### config.mk
export PLATFORM = ihp-sg13g2
export DESIGN_NAME = block_encode_a20
export DESIGN_NICKNAME = d
export VERILOG_FILES = /design/src/rtl/block_encode_a20.sv
export SDC_FILE = /design/constraint.sdc
export NUM_CORES = 1
export LEC_CHECK = 0
export BUFFER_PORTS_ARGS = -buffer_cell sg13g2_buf_2
export CORE_UTILIZATION = 40
export CTS_BUF_LIST = sg13g2_buf_16
export CTS_CLUSTER_SIZE = 6
export DETAILED_ROUTE_END_ITERATION = 12
export GPL_TIMING_DRIVEN = 0
export PLACE_DENSITY = 0.59
export SYNTH_ARGS = -nofsm -noshare
export SYNTH_HDL_FRONTEND = slang
export SYNTH_SLANG_ARGS = --single-unit
### constraint.sdc
create_clock -name clk -period 2 [get_ports clk]
set_clock_uncertainty 0.15 [all_clocks]
set_input_delay 0.1 -clock clk [delete_from_list [all_inputs] [get_ports clk]]
set_output_delay 0.1 -clock clk [all_outputs]
set_load 0.03 [all_outputs]
### src/rtl/block_encode_a20.sv
// (20,A) Reed-Muller block encoder for PUCCH UCI: A = 1..13 info bits in, 20 BPSK symbols out.
// Latency: first symbol valid the cycle after the A-th accepted input bit; one symbol per cycle.
// Backpressure: input is refused outside LOAD; output symbol, tlast held while m_axis_tready is low.
module block_encode_a20 #(
    parameter int DATA_WIDTH = 8
) (
    input  logic                  clk,
    input  logic                  s_axis_aresetn,
    input  logic [3:0]            code_length,
    input  logic                  code_length_valid,
    input  logic                  s_axis_tdata,
    input  logic                  s_axis_tvalid,
    output logic                  s_axis_tready,
    input  logic                  s_axis_tlast,
    output logic [DATA_WIDTH-1:0] m_axis_tdata,
    output logic                  m_axis_tvalid,
    input  logic                  m_axis_tready,
    output logic                  m_axis_tlast,
    output logic                  err
);

    // Soft-symbol levels: coded 0 -> +max, coded 1 -> -max (two's complement).
    localparam logic [DATA_WIDTH-1:0] SYM_POS = {1'b0, {(DATA_WIDTH-1){1'b1}}};
    localparam logic [DATA_WIDTH-1:0] SYM_NEG = {1'b1, {(DATA_WIDTH-2){1'b0}}, 1'b1};

    localparam logic [3:0] MAX_LEN  = 4'd13;
    localparam logic [4:0] LAST_SYM = 5'd19;

    typedef enum logic [1:0] {
        IDLE = 2'd0,
        LOAD = 2'd1,
        OUT  = 2'd2
    } state_t;

    state_t      state;
    logic [3:0]  a_len;
    logic [3:0]  bit_cnt;
    logic [19:0] cw;
    logic [4:0]  sym_idx;

    logic [19:0] cw_fold;
    logic        last_beat;
    logic [4:0]  nxt_idx;

    // Basis column n of the (20,A) code; bit i of the result is M[i][n].
    function automatic logic [19:0] col_of(input logic [3:0] n);
        logic [19:0] c;
        case (n)
            4'd0:    c = 20'hFFFFF;
            4'd1:    c = 20'h5A933;
            4'd2:    c = 20'h10E5A;
            4'd3:    c = 20'h6339C;
            4'd4:    c = 20'h7C3E0;
            4'd5:    c = 20'hFFC00;
            4'd6:    c = 20'hD8E64;
            4'd7:    c = 20'h4F5B0;
            4'd8:    c = 20'h218EC;
            4'd9:    c = 20'h1B746;
            4'd10:   c = 20'h0FFFF;
            4'd11:   c = 20'h33FFF;
            4'd12:   c = 20'h3FFFC;
            default: c = 20'h00000;
        endcase
        return c;
    endfunction

    function automatic logic [DATA_WIDTH-1:0] sym_of(input logic b);
        return b ? SYM_NEG : SYM_POS;
    endfunction

    // Codeword after folding the current input bit, and frame-position helpers.
    always_comb begin
        cw_fold   = cw ^ (s_axis_tdata ? col_of(bit_cnt) : 20'd0);
        last_beat = (bit_cnt == (a_len - 4'd1));
        nxt_idx   = sym_idx + 5'd1;
    end

    // Frame FSM: length capture, bit accumulation, symbol emission; all outputs registered.
    always_ff @(posedge clk or negedge s_axis_aresetn) begin
        if (!s_axis_aresetn) begin
            state         <= IDLE;
            a_len         <= 4'd0;
            bit_cnt       <= 4'd0;
            cw            <= 20'd0;
            sym_idx       <= 5'd0;
            s_axis_tready <= 1'b0;
            m_axis_tvalid <= 1'b0;
            m_axis_tlast  <= 1'b0;
            m_axis_tdata  <= '0;
            err           <= 1'b0;
        end else begin
            err <= 1'b0;
            case (state)
                IDLE: begin
                    if (code_length_valid) begin
                        if ((code_length != 4'd0) && (code_length <= MAX_LEN)) begin
                            a_len         <= code_length;
                            cw            <= 20'd0;
                            bit_cnt       <= 4'd0;
                            s_axis_tready <= 1'b1;
                            state         <= LOAD;
                        end else begin
                            err <= 1'b1;
                        end
                    end
                end
                LOAD: begin
                    if (s_axis_tvalid && s_axis_tready) begin
                        cw      <= cw_fold;
                        bit_cnt <= bit_cnt + 4'd1;
                        // A misplaced tlast is flagged but the frame length stays A.
                        if (s_axis_tlast != last_beat) begin
                            err <= 1'b1;
                        end
                        if (last_beat) begin
                            s_axis_tready <= 1'b0;
                            m_axis_tvalid <= 1'b1;
                            m_axis_tdata  <= sym_of(cw_fold[0]);
                            m_axis_tlast  <= 1'b0;
                            sym_idx       <= 5'd0;
                            state         <= OUT;
                        end
                    end
                end
                OUT: begin
                    if (m_axis_tvalid && m_axis_tready) begin
                        if (sym_idx == LAST_SYM) begin
                            m_axis_tvalid <= 1'b0;
                            m_axis_tlast  <= 1'b0;
                            m_axis_tdata  <= '0;
                            state         <= IDLE;
                        end else begin
                            sym_idx      <= nxt_idx;
                            m_axis_tdata <= sym_of(cw[nxt_idx]);
                            m_axis_tlast <= (nxt_idx == LAST_SYM);
                        end
                    end
                end
                default: begin
                    state <= IDLE;
                end
            endcase
        end
    end

endmodule
Yosys cells after proc, flatten, opt, wreduce, memory -nomap -nowiden. Memory sizes are Yosys's and may differ from the RTL's. Index checks and enable logic that the tools add are counted.

Add/subtract/negate cells: 3. Multipliers: 0. Divide/modulo/power cells: 0. Order comparisons: 2. Eq/ne operators: 13. Shift operators: 0. Multiplexer cells: 48. Bitwise gates (word level): 1. Reduce and logical (&&, ||, !) cells: 14.

Operators by type and width (count): 2-to-1 mux 20 bit (4); 2-to-1 mux 8 bit (6); case mux 20 bit (2 select lines) (1); 2-to-1 mux 5 bit (4); bitwise XOR 20 bit (1); case mux 8 bit (2 select lines) (1); 2-to-1 mux 1 bit (15); AND reduction 5 bit (3); != test 2 bit, second input constant (7); 2-to-1 mux 2 bit (6); 2-to-1 mux 4 bit (3); == test 5 bit, second input constant (2); case mux 5 bit (2 select lines) (1); case mux 1 bit (2 select lines) (4); case mux 4 bit (2 select lines) (1); AND reduction 4 bit (2); < comparator 5 x 6 -> 1 bit, second input constant (1); case mux 2 bit (3 select lines) (1); AND reduction 6 bit (1); adder 5 x 1 -> 5 bit, second input constant (1); binary-select mux 1 bit (select 5 bit) (1); adder 4 x 1 -> 4 bit, second input constant (1); == test 4 bit (1); <= comparator 4 bit, second input constant (1); other kinds (9) (12).

Bits in registers: 47. Latch bits: 0. Memory bits (writable): 0. Bits in read-only memories: 320. Bits of input ports: 11. Output and inout bits: 12. Logic and storage cells: 92. Memories kept: 1.

Memory list: (name not given) (depth 16, width 20, rd ports 1, clocked after Yosys merged registers in 0, write ports 0, line 48) `case (n)`.

Logic depth before layout (Yosys ltp).
Depth in word-level cells: 7. Depth in mapped cells: 8. Depth with buffers taken out: 6.

Worst setup path before layout. No wires, ideal clock.

Path type: flip-flop to flip-flop. From: register bit_cnt[2]. To: register sym_idx[1]. Library setup time: 0.120 ns. Arrival: 1.021 ns. Data required time: 1.730 ns. Path slack: 0.709 ns. Stages on the path, launching flop included: 9. Path buffers: 2. Clock period less this slack: 1.291 ns. Path through: dfrbpq_1 buf_8 xnor2_1 mux2_1 o21ai_1 a21oi_2 buf_8 o21ai_1 nor2b_1.

Longest elaborated chain between the ends: 3.

RTL lines: from (decl) (line 37) `logic [3:0] bit_cnt;`; from (signal assigned) (line 110) `bit_cnt <= bit_cnt + 4'd1;`; == test 4 bit (line 74) `last_beat = (bit_cnt == (a_len - 4'd1));`; != test 2 bit (no line); AND reduction 5 bit (no line); to (signal assigned) (line 133) `sym_idx <= nxt_idx;`; to (decl) (line 39) `logic [4:0] sym_idx;`.

No other way between the ends. A chain may end at the register's enable or synchronous reset.

Final worst setup path.
From: register bit_cnt[1]. To: register cw[8].

Longest elaborated chain between the ends: 5.

RTL lines: memory (16 x 20 bit); 2-to-1 mux 20 bit (line 73) `cw_fold = cw ^ (s_axis_tdata ? col_of(bit_cnt) : 20'd0);`; bitwise XOR 20 bit (line 73); 2-to-1 mux 20 bit (line 108) `if (s_axis_tvalid && s_axis_tready) begin`; case mux 20 bit (2 select lines) (line 93) `case (state)`; to (signal assigned) (line 109) `cw <= cw_fold;`; to (decl) (line 38) `logic [19:0] cw;`.

No other way between the ends. The select of a mux whose other input is x is not followed.

==> impl_metrics.env <==
export IMPL_fp_coreArea_um2=11700
export IMPL_post_drt_via_cell_ratio=6.35
export IMPL_worst_endpoint_required_ns=1.89
export IMPL_final_setup_tns_ns=0
export IMPL_drt_initial_drc_count=191
export IMPL_well_tap_count=0
export IMPL_power_density_nw_per_um2=725
export IMPL_netlist_instances=325
export IMPL_grt_pass1_vias=2451
export IMPL_placement_rows=28
export IMPL_floorplan_initialDensity=0.421
export IMPL_drc_errors=0
export IMPL_cpPeakStageDelay_ns=0.23
export IMPL_nets=400
export IMPL_vias=2494
export IMPL_pins_over_their_fanout_limit=0
export IMPL_max_slew_margin_rel=0.889
export IMPL_worst_setup_hold_path_clk_slew_ns=0.02
export IMPL_setup_viol=0
export IMPL_yosys_area_share_xor_xnor=0.0619
export IMPL_area_growth_synth_to_final_pct=18.3
export IMPL_metal4RoutedLength_um=199
export IMPL_grt_max_degree=9
export IMPL_ys_dominant_reg_cell="sg13g2_dfrbpq_1"
export IMPL_globalRouteTotalUtil=0.0653
export IMPL_mappedNetlistArea_um2=4920
export IMPL_fill_cells=675
export IMPL_period_needed_ns=1.73
export IMPL_yosysMostFrequentCell="sg13g2_dfrbpq_1"
export IMPL_p_comb_frac=0.361
export IMPL_p_sw_w=0.00129
export IMPL_cts_max_level=3
export IMPL_n_antenna_cell=0
export IMPL_hpwlAfterDp_um=7640
export IMPL_worst_setup_path_end_kind="register"
export IMPL_routed_wl_um=9800
export IMPL_run_status="finished, final reports clean"
export IMPL_first_pass_grt_wire_length_um=15800
export IMPL_leakagePower_nw=401
export IMPL_timing_critical_path_cells="buf_2 -> buf_1 -> buf_2 -> buf_1 -> nor3_1 -> o21ai_1 -> nand4_1 -> xor2_1 -> nor2_1"
export IMPL_synth_cells_most_frequent="sg13g2_dfrbpq_1 (42), sg13g2_o21ai_1 (40), sg13g2_nor2_1 (33), sg13g2_a21oi_1 (21), sg13g2_nand2_1 (19)"
export IMPL_clk_latency_ns=0.16
export IMPL_cts_resized_gates=0
export IMPL_clkPwrFrac=0.224
export IMPL_start_kind="register"
export IMPL_basic_gate_share_of_the_synthesized_area_counting_and_or_nand_and_nor_cells=0.236
export IMPL_timing_worst_slew_pin_value_ns=0.279
export IMPL_worstSetupPathType="reg2reg"
export IMPL_synth_top_cell_by_area="sg13g2_dfrbpq_1"
export IMPL_r2r_cells=9
export IMPL_synth_compound_area_share=0.160
export IMPL_postSynthNetCount=336
export IMPL_max_cap_violations=0
export IMPL_unrepaired_setup_endpoints_after_global_routing="false"
export IMPL_critPathSlowestCell="sg13g2_dfrbpq_1"
export IMPL_gp_congestion=0.494
export IMPL_switching_share=0.304
export IMPL_critical_path_top_delay_family="buffers and inverters"
export IMPL_hold_depth=3
export IMPL_wl_metal2_um=5040
export IMPL_root_buffer_master="sg13g2_buf_16"
export IMPL_synth_area_mux_share=0.0560
export IMPL_drt_pass1_iter_count=4
export IMPL_die_w_um=146
export IMPL_ys_types=30
export IMPL_layout_drive_gt1_share=0.120
export IMPL_synth_comb_area_leader="simple AND/OR/NAND/NOR gates"
export IMPL_synthesis_yosys_warnings=1
export IMPL_detail_route_antenna_nets=0
export IMPL_slew_viol_final=0
export IMPL_grt_overflow_total=0
export IMPL_detailroute_wirelength_metal3_um=4560
export IMPL_ios=23
export IMPL_synth_seq_cells=42
export IMPL_clock_tree_buffer_depth=2
export IMPL_die_area_um2=21300
export IMPL_ys_seq_area_frac=0.418
export IMPL_worst_hold_path_type="in2reg"
export IMPL_critical_path_buf_inv_count=4
export IMPL_die_h_um=146
export IMPL_timing_final_crit_share=0.864
export IMPL_cts_made_buffers=9
export IMPL_finalHoldViolations=0
export IMPL_utilization=0.498
export IMPL_seq_power_share=0.415
export IMPL_internal_power_w=0.00294
export IMPL_routed_length_per_instance_um=24.9
export IMPL_cp_max_fo=8
export IMPL_power_ir_vdd_worst_v=0.00729
export IMPL_place_port_buffers=22
export IMPL_number_of_antenna_violations_at_the_first_check_in_global_routing=0
export IMPL_worst_path_arrival_time_ns=1.61
export IMPL_cts_tree="done"
export IMPL_synth_area_top_cells="sg13g2_dfrbpq_1 (42%), sg13g2_o21ai_1 (7.4%), sg13g2_nor2_1 (4.9%), sg13g2_xor2_1 (4.4%), sg13g2_mux2_1 (4.1%)"
export IMPL_timing_critical_path_depth=9
export IMPL_cts_sinks=42
export IMPL_max_freq_mhz=579
export IMPL_yosysTopAreaCellShare=0.418
export IMPL_post_synth_cell_area_avg_um2=15.1
## cells by family (layout without fill, tap and decap cells)
family	after synthesis	count (layout)
AND/OR/NAND/NOR	131	131
AO/OA/AOI/OAI	79	79
flip-flops	42	42
buffers and inverters	39	107
XOR/XNOR	21	21
multiplexers	13	13
## state kept, by name, summed over array words and instances (netlist names)
signal         count
s_axis_tready      1
err                1
m_axis_tdata       3
state              2
a_len              4
sym_idx            5
bit_cnt            4
m_axis_tvalid      1
cw                20
m_axis_tlast       1
## worst paths after layout
path                                 from  slack (ns)            end
setup / recovery               bit_cnt[1]        0.27          cw[8]
hold / removal               s_axis_tlast        0.02            err
setup reg to reg               bit_cnt[1]        0.27          cw[8]
hold reg to reg             m_axis_tvalid        0.16  m_axis_tvalid
max in group asynchronous  s_axis_aresetn        1.18         cw[16]
min in group asynchronous  s_axis_aresetn        0.14       state[1]
## through the flow
stage / cell area [um2] / total power [W] / std cells / hold slack [ns] / setup WS (ns)
6_report: 5820 / 0.00423 / 393 / 0.0205 / 0.272
5_1_grt: 5820 / 0.00447 / 393 / 0.0228 / 0.136
4_1_cts: 5820 / 0.00425 / 393 / 0.00745 / 0.292
3_5_place_dp: 5320 / 0.00328 / 374 / 0.154 / 0.312
3_3_place_gp: 5120 / 0.00319 / 347 / 0.156 / 0.536
2_1_floorplan: 4920 / 0.00285 / 325 / 0.0470 / 0.709
## layer usage
metal | part of all wire | vias to the layer above | track usage
Metal4 | 0.020 | 0 | 0
Metal2 | 0.51 | 1154 | 0.166
Metal1 | - | 1296 | -
Metal5 | 0 | - | 0
Metal3 | 0.47 | 44 | 0.103
## power by group through the flow
stage               clock (W)  combinational [W]  sequential (W)
floorplan                   0            0.00108         0.00176
global placement            0            0.00144         0.00175
detailed placement          0            0.00152         0.00176
CTS                  0.000966            0.00153         0.00176
global route         0.000997            0.00169         0.00178
finish               0.000947            0.00152         0.00175
## cell usage in the layout, fill, tap and decap left out
| cell type | n |
|---|---|
| sg13g2_inv_2 | 1 |
| sg13g2_nand2_1 | 19 |
| sg13g2_buf_1 | 45 |
| sg13g2_xnor2_1 | 6 |
| sg13g2_a22oi_1 | 5 |
| sg13g2_inv_1 | 14 |
| sg13g2_a21oi_1 | 21 |
| sg13g2_nand2b_1 | 9 |
| sg13g2_nor2_1 | 33 |
| sg13g2_nor2b_1 | 10 |
| sg13g2_and3_1 | 2 |
| sg13g2_buf_8 | 3 |
| sg13g2_or3_1 | 6 |
| sg13g2_and2_1 | 6 |
| sg13g2_nand3b_1 | 6 |
| sg13g2_nor4_1 | 3 |
| sg13g2_or2_1 | 2 |
| sg13g2_buf_16 | 9 |
| sg13g2_dlygate4sd3_1 | 4 |
| sg13g2_a21oi_2 | 2 |
| sg13g2_o21ai_1 | 40 |
| sg13g2_nand3_1 | 16 |
| sg13g2_a221oi_1 | 6 |
| sg13g2_nor2_2 | 1 |
| sg13g2_nor3_1 | 12 |
| sg13g2_nand4_1 | 6 |
| sg13g2_buf_2 | 31 |
| sg13g2_a21o_1 | 5 |
| sg13g2_xor2_1 | 15 |
| sg13g2_dfrbpq_1 | 42 |
| sg13g2_mux2_1 | 11 |
| sg13g2_mux4_1 | 2 |
## area by class of cell
cell class              count  area (um2)  area share
flip-flops and latches     42        2060       0.353
clock buffers               9         408      0.0701
clock inverters             6        32.7     0.00561
plain buffers              30         283      0.0486
inverters                   9        50.8     0.00872
multi-input cells         244        2530       0.435
repair buffers             53         461      0.0791
## what timing repair did
item | in CTS | in global routing
setup buffers | 0 | 0
hold buffers | 4 | 0
hold endpoints to repair | 4 | 0
## tightest hold or removal path, cell delays in order
cell and delay, ns:
sg13g2_buf_2 0.06, sg13g2_xor2_1 0.08, sg13g2_o21ai_1 0.05
Power figures use the tool's default switching activity.
